File: config.mk
export PLATFORM = ihp-sg13g2
export DESIGN_NAME = tile_sequencer
export DESIGN_NICKNAME = d
export VERILOG_FILES = /design/src/rtl/pianotile_pkg.sv /design/src/rtl/tile_lfsr.sv /design/src/rtl/tile_sequencer.sv
export SDC_FILE = /design/constraint.sdc
export NUM_CORES = 1
export LEC_CHECK = 0
export BUFFER_PORTS_ARGS = -buffer_cell sg13g2_buf_2
export CAP_MARGIN = 0
export CORE_AREA = 20 20 158 161
export CTS_BUF_LIST = sg13g2_buf_4
export DETAILED_ROUTE_END_ITERATION = 7
export DIE_AREA = 0 0 178 181
export HOLD_SLACK_MARGIN = 0.03
export PLACE_DENSITY = 0.69
export SYNTH_ARGS = -nofsm -noshare
export SYNTH_HDL_FRONTEND = slang
export SYNTH_SLANG_ARGS = --single-unit
File: constraint.sdc
create_clock -name clk -period 2.45 [get_ports clk]
set_clock_uncertainty 0.15 [all_clocks]
set_input_delay 0.3675 -clock clk [delete_from_list [all_inputs] [get_ports clk]]
set_output_delay 0.3675 -clock clk [all_outputs]
set_load 0.05 [all_outputs]
File: src/rtl/pianotile_pkg.sv
// Shared types and constants for the scrolling-tile game controller:
// game state encoding, lane count, pattern decode constants and the
// LFSR tap mask with its next-state helper.
package pianotile_pkg;

    typedef enum logic [1:0] {
        IDLE = 2'd0,
        PLAY = 2'd1,
        OVER = 2'd2
    } state_t;

    localparam int LANES = 3;

    // Pattern decode: an LFSR whose top two bits are both set yields an
    // empty column; otherwise the low two bits (mod 3) pick the lane.
    localparam logic [LANES-1:0] PAT_NONE      = 3'b000;
    localparam logic [1:0]       PAT_BLANK_SEL = 2'b11;
    localparam logic [LANES-1:0] PAT_LANE0     = 3'b001;
    localparam logic [LANES-1:0] PAT_LANE1     = 3'b010;
    localparam logic [LANES-1:0] PAT_LANE2     = 3'b100;

    // Taps 8,6,5,4 of the 8-bit Fibonacci LFSR (bits 7,5,4,3).
    localparam logic [7:0] LFSR_TAPS = 8'hB8;

    localparam logic [1:0] LIVES_INIT = 2'd3;

    // Shift left; XOR of the tapped bits feeds bit 0.
    function automatic logic [7:0] lfsr_next(input logic [7:0] s);
        return {s[6:0], ^(s & LFSR_TAPS)};
    endfunction

endpackage

File: src/rtl/tile_lfsr.sv
// 8-bit Fibonacci LFSR used as the tile pattern source. Loads SEED on
// reset and advances one step whenever advance is high. Only the raw
// state is exported; pattern decoding lives in the sequencer.
module tile_lfsr
    import pianotile_pkg::*;
#(
    parameter logic [7:0] SEED = 8'hA5
) (
    input  logic       clk,
    input  logic       rst,
    input  logic       advance,
    output logic [7:0] value
);

    // Seed on reset, step on each scroll tick.
    always_ff @(posedge clk) begin
        if (rst) begin
            value <= SEED;
        end else if (advance) begin
            value <= lfsr_next(value);
        end
    end

endmodule

File: src/rtl/tile_sequencer.sv
// Game controller for the 3-lane scrolling tile display: scroll timing,
// tile generation, hit-line judgment, scoring and the IDLE/PLAY/OVER FSM.
// Optional feature macro: LIVES_EN (adds a 2-bit lives counter and the
// lives output; a miss only ends the game when the last life is lost).
//
// Display strobe: shift_en is high for exactly one cycle per scroll step
// and data carries the newest column in that same cycle; the driver has
// no back-pressure, so there is no ready. data holds between strobes.
module tile_sequencer
    import pianotile_pkg::*;
#(
    parameter int         TICK_DIV = 2500000,
    parameter int         DEPTH    = 16,
    parameter int         LVL_PTS  = 16,
    parameter logic [7:0] SEED     = 8'hA5
) (
    input  logic             clk,
    input  logic             rst,
    input  logic             start,
    input  logic [LANES-1:0] key,
    output logic [LANES-1:0] data,
    output logic             shift_en,
    output logic [7:0]       score,
    output logic [1:0]       level,
    output logic             playing,
    output logic             game_over
`ifdef LIVES_EN
    ,
    output logic [1:0]       lives
`endif
);

    localparam int CW = $clog2(TICK_DIV + 1);

    state_t           state;
    logic [LANES-1:0] col [DEPTH];
    logic             hit;
    logic [CW-1:0]    cnt;
    logic [7:0]       lfsr_val;

    logic [LANES-1:0] head;
    logic [LANES-1:0] pat;
    logic             tick;
    logic             pending;
    logic             key_hit;
    logic             key_miss;
    logic             resolved;
    logic             tick_miss;
    logic             miss;
    logic             game_end;
    logic             do_shift;

    // Terminal count for a level; deep levels never drop below one cycle.
    function automatic logic [CW-1:0] term_of(input logic [1:0] lv);
        int p;
        p = TICK_DIV >> lv;
        if (p < 1) p = 1;
        return CW'(p - 1);
    endfunction

    // Speed level from score, capped at 3.
    function automatic logic [1:0] level_of(input logic [7:0] s);
        int q;
        q = int'(s) / LVL_PTS;
        return (q > 3) ? 2'd3 : 2'(q);
    endfunction

    // Column pattern from an LFSR value.
    function automatic logic [LANES-1:0] decode_pattern(input logic [7:0] s);
        logic [LANES-1:0] p;
        p = PAT_NONE;
        if (s[7:6] != PAT_BLANK_SEL) begin
            case (s[1:0])
                2'd1:    p = PAT_LANE1;
                2'd2:    p = PAT_LANE2;
                default: p = PAT_LANE0;
            endcase
        end
        return p;
    endfunction

    tile_lfsr #(.SEED(SEED)) u_lfsr (
        .clk     (clk),
        .rst     (rst),
        .advance (do_shift),
        .value   (lfsr_val)
    );

    // Hit-line judgment: key is judged first, then the tick sees the
    // updated flag. A wrong key also marks the tile resolved so the same
    // tile cannot cost a second miss at its tick.
    always_comb begin
        head      = col[0];
        tick      = (state == PLAY) && (cnt >= term_of(level));
        pending   = (state == PLAY) && (head != PAT_NONE) && !hit;
        key_hit   = pending && (key == head);
        key_miss  = pending && (key != head) && (key != PAT_NONE);
        resolved  = hit | key_hit | key_miss;
        tick_miss = tick && (head != PAT_NONE) && !resolved;
        miss      = key_miss | tick_miss;
`ifdef LIVES_EN
        game_end  = miss && (lives == 2'd1);
`else
        game_end  = miss;
`endif
        do_shift  = tick && !game_end;
        pat       = decode_pattern(lfsr_next(lfsr_val));
    end

    assign playing   = (state == PLAY);
    assign game_over = (state == OVER);

    // Game FSM with scroll timing, column queue, score and level.
    always_ff @(posedge clk) begin
        if (rst) begin
            state    <= IDLE;
            data     <= PAT_NONE;
            shift_en <= 1'b0;
            score    <= 8'd0;
            level    <= 2'd0;
            hit      <= 1'b0;
            cnt      <= '0;
            for (int i = 0; i < DEPTH; i++) col[i] <= PAT_NONE;
`ifdef LIVES_EN
            lives    <= LIVES_INIT;
`endif
        end else begin
            shift_en <= 1'b0;
            case (state)
                IDLE, OVER: begin
                    if (start) begin
                        state <= PLAY;
                        data  <= PAT_NONE;
                        score <= 8'd0;
                        level <= 2'd0;
                        hit   <= 1'b0;
                        cnt   <= '0;
                        for (int i = 0; i < DEPTH; i++) col[i] <= PAT_NONE;
`ifdef LIVES_EN
                        lives <= LIVES_INIT;
`endif
                    end
                end
                PLAY: begin
                    level <= level_of(score);
                    if (game_end) begin
                        state <= OVER;
                    end else begin
                        if (key_hit && (score != 8'hFF)) score <= score + 8'd1;
`ifdef LIVES_EN
                        if (miss) lives <= lives - 2'd1;
`endif
                        if (do_shift) begin
                            for (int i = 0; i < DEPTH - 1; i++) col[i] <= col[i+1];
                            col[DEPTH-1] <= pat;
                            data         <= pat;
                            shift_en     <= 1'b1;
                            hit          <= 1'b0;
                            cnt          <= '0;
                        end else begin
                            hit <= resolved;
                            cnt <= cnt + CW'(1);
                        end
                    end
                end
                default: state <= IDLE;
            endcase
        end
    end

endmodule

==> results.sh, run 1 <==
export IMPL_synth_seq_cells=95
export IMPL_final_cells=716
export IMPL_cts_tree="built"
export IMPL_reg2reg_depth=12
export IMPL_cp_max_fo=8
export IMPL_rrSetupSlack_ns=0.24
export IMPL_tightest_slew_ns=0.3198
export IMPL_wl_microns=15080
export IMPL_ir_worst_vdd_v=0.006873
export IMPL_num_vias=4170
export IMPL_clk_pin_slew_ns=0.05
export IMPL_cp_start_kind="register"
export IMPL_ys_types=31
export IMPL_yosys_warnings=1
export IMPL_ys_seq_area_share_pct=50.14
export IMPL_grt_setup_unrepaired="false"
export IMPL_drc=0
export IMPL_antenna_cells=0
export IMPL_grt_first_pass_wirelength_microns=25010
export IMPL_min_from="rst"
export IMPL_reg2reg_to="cnt[6]$_SDFFE_PP0P_"
export IMPL_finalSetupViolCount=0
export IMPL_core_area_sq_mm=0.01875
export IMPL_h_tree_depth=4
export IMPL_drv_fanout=1
export IMPL_whs_ns=0.1079
export IMPL_drive_gt1_share_pct=6.006
export IMPL_postCtsSetupBuffers=0
export IMPL_drv_cap=0
export IMPL_fmax_ghz=0.4520
export IMPL_syn_area_sq_mm=0.009282
export IMPL_power_density_mw_per_mm2=274.3
export IMPL_hold_violations=0
export IMPL_violations="fanout limit"
export IMPL_dr_first_iter_drc_count=208
export IMPL_taps=0
export IMPL_drtPass1Iterations=4
export IMPL_min_period_ns=2.212
export IMPL_fin_total_pwr_mw=2.825
export IMPL_synthTopCellsByArea="dfrbpq_1 (50%), o21ai_1 (6.8%), nand2_1 (3.8%)"
export IMPL_ios=22
export IMPL_num_nets_final=723
export IMPL_wire_per_inst_microns=21.06
export IMPL_portBuffers=21
export IMPL_grt_ovfl_total=0
export IMPL_grt_pass1_vias=4174
export IMPL_whs_path_depth=2
export IMPL_synth_largest_area_cell="dfrbpq_1"
export IMPL_gp_congestion=0.4531
export IMPL_grt_antenna_before_repair=0
export IMPL_worst_setup_path_type="register to register"
export IMPL_leakage_nw=563.3
export IMPL_hold_buffers=0
export IMPL_cts_root_buf="buf_4"
export IMPL_reg2reg_from="level[0]$_SDFFE_PP0P_"
export IMPL_clock_path_buffers=2
export IMPL_clk_latency_ns=0.29
export IMPL_cts_resized=0
export IMPL_required_ns=2.48
export IMPL_die_x_microns=178
export IMPL_worstPathArrival_ns=2.24
export IMPL_status="finished with violations"
export IMPL_fin_crit_sh_pct=90.30
export IMPL_setup_tns_ns=0
export IMPL_slew_headroom_pct=87.25
export IMPL_start_util_pct=49.52
export IMPL_hp_class="input port to register"
export IMPL_dieArea_sq_mm=0.03222
export IMPL_whs_endpoint="level[0]$_SDFFE_PP0P_"
export IMPL_netlist_instances=580
export IMPL_num_rows=36
export IMPL_area_growth_pct=10.93
export IMPL_cts_sinks=95
export IMPL_die_h_microns=181
export IMPL_grt_usage_pct=6.454
export IMPL_grt_start_max_net_pins=17
export IMPL_cts_made_buffers=17
export IMPL_numPlacedInstances=698
export IMPL_postSynthAreaPerCell_sq_um=16.00
export IMPL_end_kind="register"
export IMPL_dp_hpwl_microns=11360
export IMPL_synth_top_area_share_pct=50.14
export IMPL_slew_violations=0
export IMPL_antenna_violating_nets_post_route=0
export IMPL_routed_via_density=5.824
[stage by stage]
| stage | util (%) | setup slack (ns) | area, sq um |
|---|---|---|---|
| 2_1_floorplan | - | 0.4008 | 9965 |
| 3_3_place_gp | 53.58 | 0.3370 | 10040 |
| 3_5_place_dp | 53.58 | 0.2751 | 10040 |
| 4_1_cts | 54.93 | 0.2467 | 10300 |
| 5_1_grt | 54.93 | 0.08359 | 10300 |
| 6_report | 54.93 | 0.2377 | 10300 |
[cells by family (layout without fill, tap and decap cells)]
kind of cell / after synthesis / in the layout / share of synthesized area [%]
other: 1 / 95 / 0.07819
muxes: 18 / 18 / 3.518
buffers and inverters: 98 / 140 / 8.581
DFF: 95 / 95 / 50.14
AOI/OAI and AO/OA: 124 / 124 / 13.02
and+or+nand+nor: 231 / 231 / 22.64
xor gates and xnor gates: 13 / 13 / 2.033
[worst max-delay path by stage]
stage / slack, ns / start / cells past startpoint / endpoint
after floorplan: 0.40 / level[0]$_SDFFE_PP0P_ / 14 / data[1]$_SDFFE_PP0P_
after global placement: 0.34 / cnt[13]$_SDFFE_PP0P_ / 9 / cnt[11]$_SDFFE_PP0P_
after detailed placement: 0.28 / level[0]$_SDFFE_PP0P_ / 12 / cnt[14]$_SDFFE_PP0P_
after CTS: 0.25 / level[0]$_SDFFE_PP0P_ / 12 / cnt[14]$_SDFFE_PP0P_
after global routing: 0.08 / level[0]$_SDFFE_PP0P_ / 12 / col[1][3]$_SDFFCE_PN0P_
final: 0.24 / level[0]$_SDFFE_PP0P_ / 12 / cnt[6]$_SDFFE_PP0P_
[per-layer routing]
metal	part of all wire [%]	track usage, %	up-vias	wire length [microns]
Metal5	0.093	0	-	14
Metal4	2.5	0	6	371
Metal3	40	9.748	85	6087
Metal2	57	16.79	1854	8608
Metal1	-	-	2225	-
[power by group]
group          switching [mW]  internal, mW  total, mW
sequential            0.00381          2.09       2.09
clock                   0.332         0.255      0.587
combinational           0.106        0.0417      0.147
[placed cells by master (no fill, tap or decap)]
master / Yosys / final
xnor2_1: 7 / 7
and4_1: 5 / 5
a21oi_1: 32 / 32
nor4_1: 8 / 8
or4_1: 1 / 1
buf_4: 7 / 17
buf_2: 20 / 23
dfrbpq_1: 95 / 95
nand2b_1: 11 / 11
a21o_1: 14 / 14
tiehi: 1 / 95
and2_1: 33 / 33
nor2b_2: 1 / 1
nand3_1: 38 / 38
a221oi_1: 5 / 5
buf_8: 5 / 2
nand2_1: 49 / 49
inv_1: 46 / 47
mux2_1: 18 / 18
o21ai_1: 70 / 70
nand4_1: 27 / 27
nor2b_1: 14 / 14
nor2_1: 21 / 21
or2_1: 1 / 1
xor2_1: 6 / 6
a22oi_1: 3 / 3
or3_1: 1 / 1
and3_1: 4 / 4
nor3_1: 13 / 13
nand3b_1: 4 / 4
buf_1: 20 / 51
[Yosys cell counts (all sizes together)]
master / count
xor2: 6
nand3: 38
or3: 1
and3: 4
a22oi: 3
xnor2: 7
nor3: 13
o21ai: 70
tiehi: 1
a21oi: 32
or2: 1
nor2: 21
a221oi: 5
nand2: 49
and4: 5
nor4: 8
mux2: 18
dfrbpq: 95
or4: 1
nor2b: 15
a21o: 14
nand3b: 4
nand4: 27
and2: 33
buf: 52
inv: 46
nand2b: 11
[cell type report]
cell class	instances	area (sq um)
clock buffers	17	246.8
tie cells	95	689.5
inverters	46	250.4
flip-flops and latches	95	4654
multi-input cells	386	3825
fillers	1042	8450
clock inverters	1	5.443
repair buffers	76	626.0
[worst max-delay path, cell delays in order (launching register included)]
cell      delay, ns
dfrbpq_1       0.26
buf_2          0.15
buf_2          0.13
xor2_1         0.08
o21ai_1        0.12
a21o_1         0.10
a221oi_1       0.07
or3_1          0.20
a221oi_1       0.21
buf_1          0.21
buf_1          0.18
nor2b_1        0.13
mux2_1         0.11
[state kept, by name, summed over array words and instances (netlist names)]
signal        cells
shift_en          1
score             8
hit               1
level             2
cnt              22
u_lfsr.value      8
data              3
col              48
state             2
No activity file was read; power rests on OpenSTA's default activity.
==> inputs of run 2 (changes only) <==
- clock period: 2.45 -> 2.5 ns (I/O delays scaled with it)
==> run 2 against run 1 <==
Effect of this change:
- the run still ends with fanout limit unresolved
- sequential power shrank 2%
- register-to-register slack is essentially flat
- via count grew 1.3%
- clock power is essentially flat
- hold slack lost 0.025 ns
- non-clock buffer count shrank 3
- clock-buffer cell count is the same
==> results.sh, run 2 (same netlist as run 1, synthesis figures left out) <==
export IMPL_grt_usage_pct=6.344
export IMPL_num_nets_final=720
export IMPL_dieArea_sq_mm=0.03222
export IMPL_clk_pin_slew_ns=0.05
export IMPL_cts_root_buf="buf_4"
export IMPL_start_util_pct=49.52
export IMPL_worst_setup_path_type="register to register"
export IMPL_path_cells="buf_2, buf_2, nand2b_1, o21ai_1, a221oi_1, a21o_1, o21ai_1, a221oi_1, buf_1, buf_1, nand3_1, mux2_1"
export IMPL_clock_path_buffers=2
export IMPL_numPlacedInstances=695
export IMPL_dr_first_iter_drc_count=187
export IMPL_portBuffers=21
export IMPL_drv_cap=0
export IMPL_regMostFlops="col"
export IMPL_cts_resized=0
export IMPL_violations="fanout limit"
export IMPL_drive_gt1_share_pct=6.592
export IMPL_finalSetupViolCount=0
export IMPL_ir_worst_vdd_v=0.004358
export IMPL_drtPass1Iterations=5
export IMPL_num_rows=36
export IMPL_worstPathArrival_ns=2.30
export IMPL_die_x_microns=178
export IMPL_slew_headroom_pct=87.19
export IMPL_final_cells=713
export IMPL_wl_microns=14860
export IMPL_fillCellCount=1053
export IMPL_cp_slowest_cell="dfrbpq_1"
export IMPL_fmax_ghz=0.4412
export IMPL_grt_setup_unrepaired="false"
export IMPL_mostFrequentLayoutCells="dfrbpq_1 (95), tiehi (95), o21ai_1 (70)"
export IMPL_leakage_nw=567.4
export IMPL_gp_congestion=0.4573
export IMPL_routed_via_density=5.923
export IMPL_drc=0
export IMPL_largest_registers="col (48), cnt (22)"
export IMPL_hold_buffers=0
export IMPL_wire_per_inst_microns=20.84
export IMPL_area_growth_pct=10.58
export IMPL_critPathMaxStageDelay_ns=0.25
export IMPL_hold_violations=0
export IMPL_grt_ovfl_total=0
export IMPL_clk_latency_ns=0.29
export IMPL_ios=22
export IMPL_end_kind="register"
export IMPL_grt_antenna_before_repair=0
export IMPL_cts_sinks=95
export IMPL_grt_start_max_net_pins=17
export IMPL_die_h_microns=181
export IMPL_largest_reg_flops=48
export IMPL_status="finished with violations"
export IMPL_antenna_cells=0
export IMPL_fin_crit_sh_pct=90.66
export IMPL_setup_tns_ns=0
export IMPL_hp_class="input port to register"
export IMPL_dp_hpwl_microns=11140
export IMPL_power_density_mw_per_mm2=270.4
export IMPL_cp_start_kind="register"
export IMPL_num_vias=4223
export IMPL_taps=0
export IMPL_slew_violations=0
export IMPL_cts_tree="built"
export IMPL_crit_family="compound AO/OA/AOI/OAI gates"
export IMPL_cp_max_fo=8
export IMPL_cts_made_buffers=17
export IMPL_antenna_violating_nets_post_route=0
export IMPL_min_period_ns=2.267
export IMPL_h_tree_depth=4
export IMPL_core_area_sq_mm=0.01875
export IMPL_grt_pass1_vias=4127
export IMPL_postCtsSetupBuffers=0
export IMPL_required_ns=2.53
export IMPL_path_buf_inv=4
export IMPL_grt_first_pass_wirelength_microns=24490
export IMPL_tightest_slew_ns=0.3211
export IMPL_drv_fanout=1
-- run 2: cell types whose count changed in the layout (fill, tap and decap cells not counted) --
| cell | before | now |
|---|---|---|
| buf_8 | 2 | 0 |
| buf_2 | 23 | 27 |
| buf_4 | 17 | 19 |
| buf_1 | 51 | 44 |
-- run 2: stage by stage --
stage	setup WS, ns	power, mW	hold slack [ns]	utilization, %	instance area, sq um
after global placement	0.3014	2.212	0.1210	53.41	10010
after detailed placement	0.2580	2.214	0.1256	53.41	10010
after global routing	0.04896	2.859	0.06926	54.75	10260
after CTS	0.2475	2.790	0.07211	54.75	10260
final	0.2334	2.776	0.08250	54.75	10260
after floorplan	0.4508	2.192	0.1125	-	9965
-- run 2: cell type report --
type	count	area [sq um]	share of cell area (%)
clock buffer	17	246.8	2.404
timing repair buffer	73	593.3	5.780
tie	95	689.5	6.717
inverter	46	250.4	2.439
clock inverter	1	5.443	0.05303
multi-input combinational	386	3825	37.26
sequential	95	4654	45.34
-- run 2: worst paths after layout --
check	from	to	slack, ns	depth (start not counted)
max	level[0]$_SDFFE_PP0P_	cnt[19]$_SDFFE_PP0P_	0.23	12
min	rst	cnt[0]$_SDFFE_PP0P_	0.08	2
max reg2reg	level[0]$_SDFFE_PP0P_	cnt[19]$_SDFFE_PP0P_	0.23	12
min reg2reg	col[1][3]$_SDFFCE_PN0P_	col[1][3]$_SDFFCE_PN0P_	0.13	2
-- run 2: where the power goes --
group | switching [mW] | internal, mW
Combinational | 0.101 | 0.0388
Clock | 0.337 | 0.250
Sequential | 0.00434 | 2.04
-- run 2: per-layer routing --
layer	vias up	wire length [microns]	global-route usage, %
Metal4	0	411	0
Metal1	2227	-	-
Metal3	101	6088	9.574
Metal5	-	0	0
Metal2	1895	8357	16.52
==> inputs of run 3 (changes only) <==
- clock period: 2.5 -> 2.8 ns (I/O delays scaled with it)
==> run 3 against run 2 <==
Effect of this change:
- critical path depth is 1 higher
- flip-flop and latch count stayed put
- largest cell class unchanged
- the run still ends with fanout limit unresolved
- highest routed layer unchanged
- first-iteration DRC count is 9.6% higher
- cell area is 0.42% lower
- critical endpoint is now col[1][17]$_SDFFCE_PP0P_
==> results.sh, run 3 (same netlist as run 1, synthesis figures left out) <==
export IMPL_status="finished with violations"
export IMPL_violations="fanout limit"
export IMPL_post_route_util_pct=54.52
export IMPL_cts_tree="built"
export IMPL_largest_reg_flops=48
export IMPL_die_x_microns=178
export IMPL_grt_ovfl_total=0
export IMPL_rrSetupSlack_ns=0.32
export IMPL_setup_tns_ns=0
export IMPL_power_density_mw_per_mm2=241.0
export IMPL_tightest_slew_ns=0.2771
export IMPL_portBuffers=21
export IMPL_gp_congestion=0.4531
export IMPL_end_kind="register"
export IMPL_postCtsSetupBuffers=0
export IMPL_drtPass1Iterations=4
export IMPL_ir_worst_vdd_v=0.002544
export IMPL_start_util_pct=49.52
export IMPL_grt_pass1_vias=4059
export IMPL_dieArea_sq_mm=0.03222
export IMPL_slew_violations=0
export IMPL_whs_path_depth=2
export IMPL_cp_max_fo=8
export IMPL_cp_start_kind="register"
export IMPL_path_cells="buf_1, buf_1, nand2b_1, nor4_1, o21ai_1, a221oi_1, or3_1, a21o_1, buf_1, buf_1, buf_1, nand4_1, o21ai_1"
export IMPL_drv_fanout=1
export IMPL_wl_microns=14520
export IMPL_num_rows=36
export IMPL_taps=0
export IMPL_leakage_nw=566.0
export IMPL_mostFrequentLayoutCells="dfrbpq_1 (95), tiehi (95), o21ai_1 (70)"
export IMPL_hp_class="register to register"
export IMPL_fmax_ghz=0.4030
export IMPL_antenna_cells=0
export IMPL_area_growth_pct=10.11
export IMPL_clk_pin_slew_ns=0.05
export IMPL_largest_registers="col (48), cnt (22)"
export IMPL_cp_slowest_cell="dfrbpq_1"
export IMPL_slew_headroom_pct=88.95
export IMPL_routed_via_density=5.741
export IMPL_whs_endpoint="col[1][0]$_SDFFCE_PN0P_"
export IMPL_reg2reg_depth=13
export IMPL_crit_path_frequent_cell="buf_1"
export IMPL_hold_buffers=0
export IMPL_antenna_violating_nets_post_route=0
export IMPL_required_ns=2.80
export IMPL_cts_sinks=95
export IMPL_cts_resized=0
export IMPL_worstPathArrival_ns=2.48
export IMPL_finalSetupViolCount=0
export IMPL_core_area_sq_mm=0.01875
export IMPL_worst_setup_path_type="register to register"
export IMPL_grt_start_max_net_pins=17
export IMPL_regMostFlops="col"
export IMPL_clock_path_buffers=2
export IMPL_die_h_microns=181
export IMPL_num_vias=4076
export IMPL_drive_gt1_share_pct=5.775
export IMPL_cts_root_buf="buf_4"
export IMPL_reg2reg_to="col[1][17]$_SDFFCE_PP0P_"
export IMPL_ios=22
export IMPL_hold_violations=0
export IMPL_dr_first_iter_drc_count=205
export IMPL_clk_latency_ns=0.29
export IMPL_grt_usage_pct=6.290
export IMPL_reg2reg_from="level[1]$_SDFFE_PP0P_"
export IMPL_drc=0
export IMPL_min_period_ns=2.481
export IMPL_dp_hpwl_microns=10810
export IMPL_cts_made_buffers=17
export IMPL_grt_setup_unrepaired="false"
export IMPL_drv_cap=0
export IMPL_grt_antenna_before_repair=0
export IMPL_critPathMaxStageDelay_ns=0.25
export IMPL_fillCellCount=1066
export IMPL_grt_first_pass_wirelength_microns=24180
export IMPL_h_tree_depth=4
export IMPL_wire_per_inst_microns=20.45
export IMPL_num_nets_final=717
export IMPL_fin_crit_sh_pct=88.62
export IMPL_min_from="col[1][0]$_SDFFCE_PN0P_"
## run 3: per-stage QoR
| stage | setup slack [ns] | instances | cell area, sq um | power [mW] | hold slack (ns) |
|---|---|---|---|---|---|
| global placement | 0.4778 | 692 | 9968 | 1.973 | 0.1222 |
| CTS | 0.3452 | 710 | 10220 | 2.482 | 0.1395 |
| finish | 0.3188 | 710 | 10220 | 2.463 | 0.1366 |
| floorplan | 0.7508 | 674 | 9965 | 1.957 | 0.1125 |
| global route | 0.1126 | 710 | 10220 | 2.550 | 0.1261 |
| detailed placement | 0.3780 | 692 | 9968 | 1.976 | 0.1268 |
## run 3: layer usage
layer   global-route usage [%]  wire [microns]  share of wire (%)  vias up
Metal4                 0.02755             429                3.0        0
Metal3                   9.498            6019                 41       93
Metal1                       -               -                  -     2209
Metal2                   16.34            8067                 56     1774
Metal5                       0               0                  0        -
## run 3: worst max path at each step
stage / startpoint / end / cells after the start
after floorplan: level[0]$_SDFFE_PP0P_ / data[1]$_SDFFE_PP0P_ / 14
after global placement: level[1]$_SDFFE_PP0P_ / col[1][16]$_SDFFCE_PP0P_ / 13
after detailed placement: level[1]$_SDFFE_PP0P_ / col[1][17]$_SDFFCE_PP0P_ / 13
after CTS: level[1]$_SDFFE_PP0P_ / col[1][17]$_SDFFCE_PP0P_ / 13
after global routing: level[1]$_SDFFE_PP0P_ / col[1][17]$_SDFFCE_PP0P_ / 13
final: level[1]$_SDFFE_PP0P_ / col[1][17]$_SDFFCE_PP0P_ / 13
## run 3: power breakdown
group / switching, mW / internal [mW] / total [mW]
Combinational: 0.0894 / 0.0333 / 0.123
Clock: 0.287 / 0.223 / 0.511
Sequential: 0.00384 / 1.83 / 1.83
## run 3: area by class of cell
class	count	area (sq um)	share of cell area [%]
clock buffers	17	246.8	2.414
clock inverters	1	5.443	0.05326
inverters	46	250.4	2.450
multi-input cells	386	3825	37.42
flip-flops and latches	95	4654	45.54
tie cells	95	689.5	6.746
repair buffers	70	549.8	5.379
## run 3: worst max-delay path, delay by kind of cell (launching register included)
family	cells	cell delay (ns)
DFF	1	0.25
and+or+nand+nor	4	0.54
buffers and inverters	5	0.91
AOI/OAI and AO/OA	4	0.49
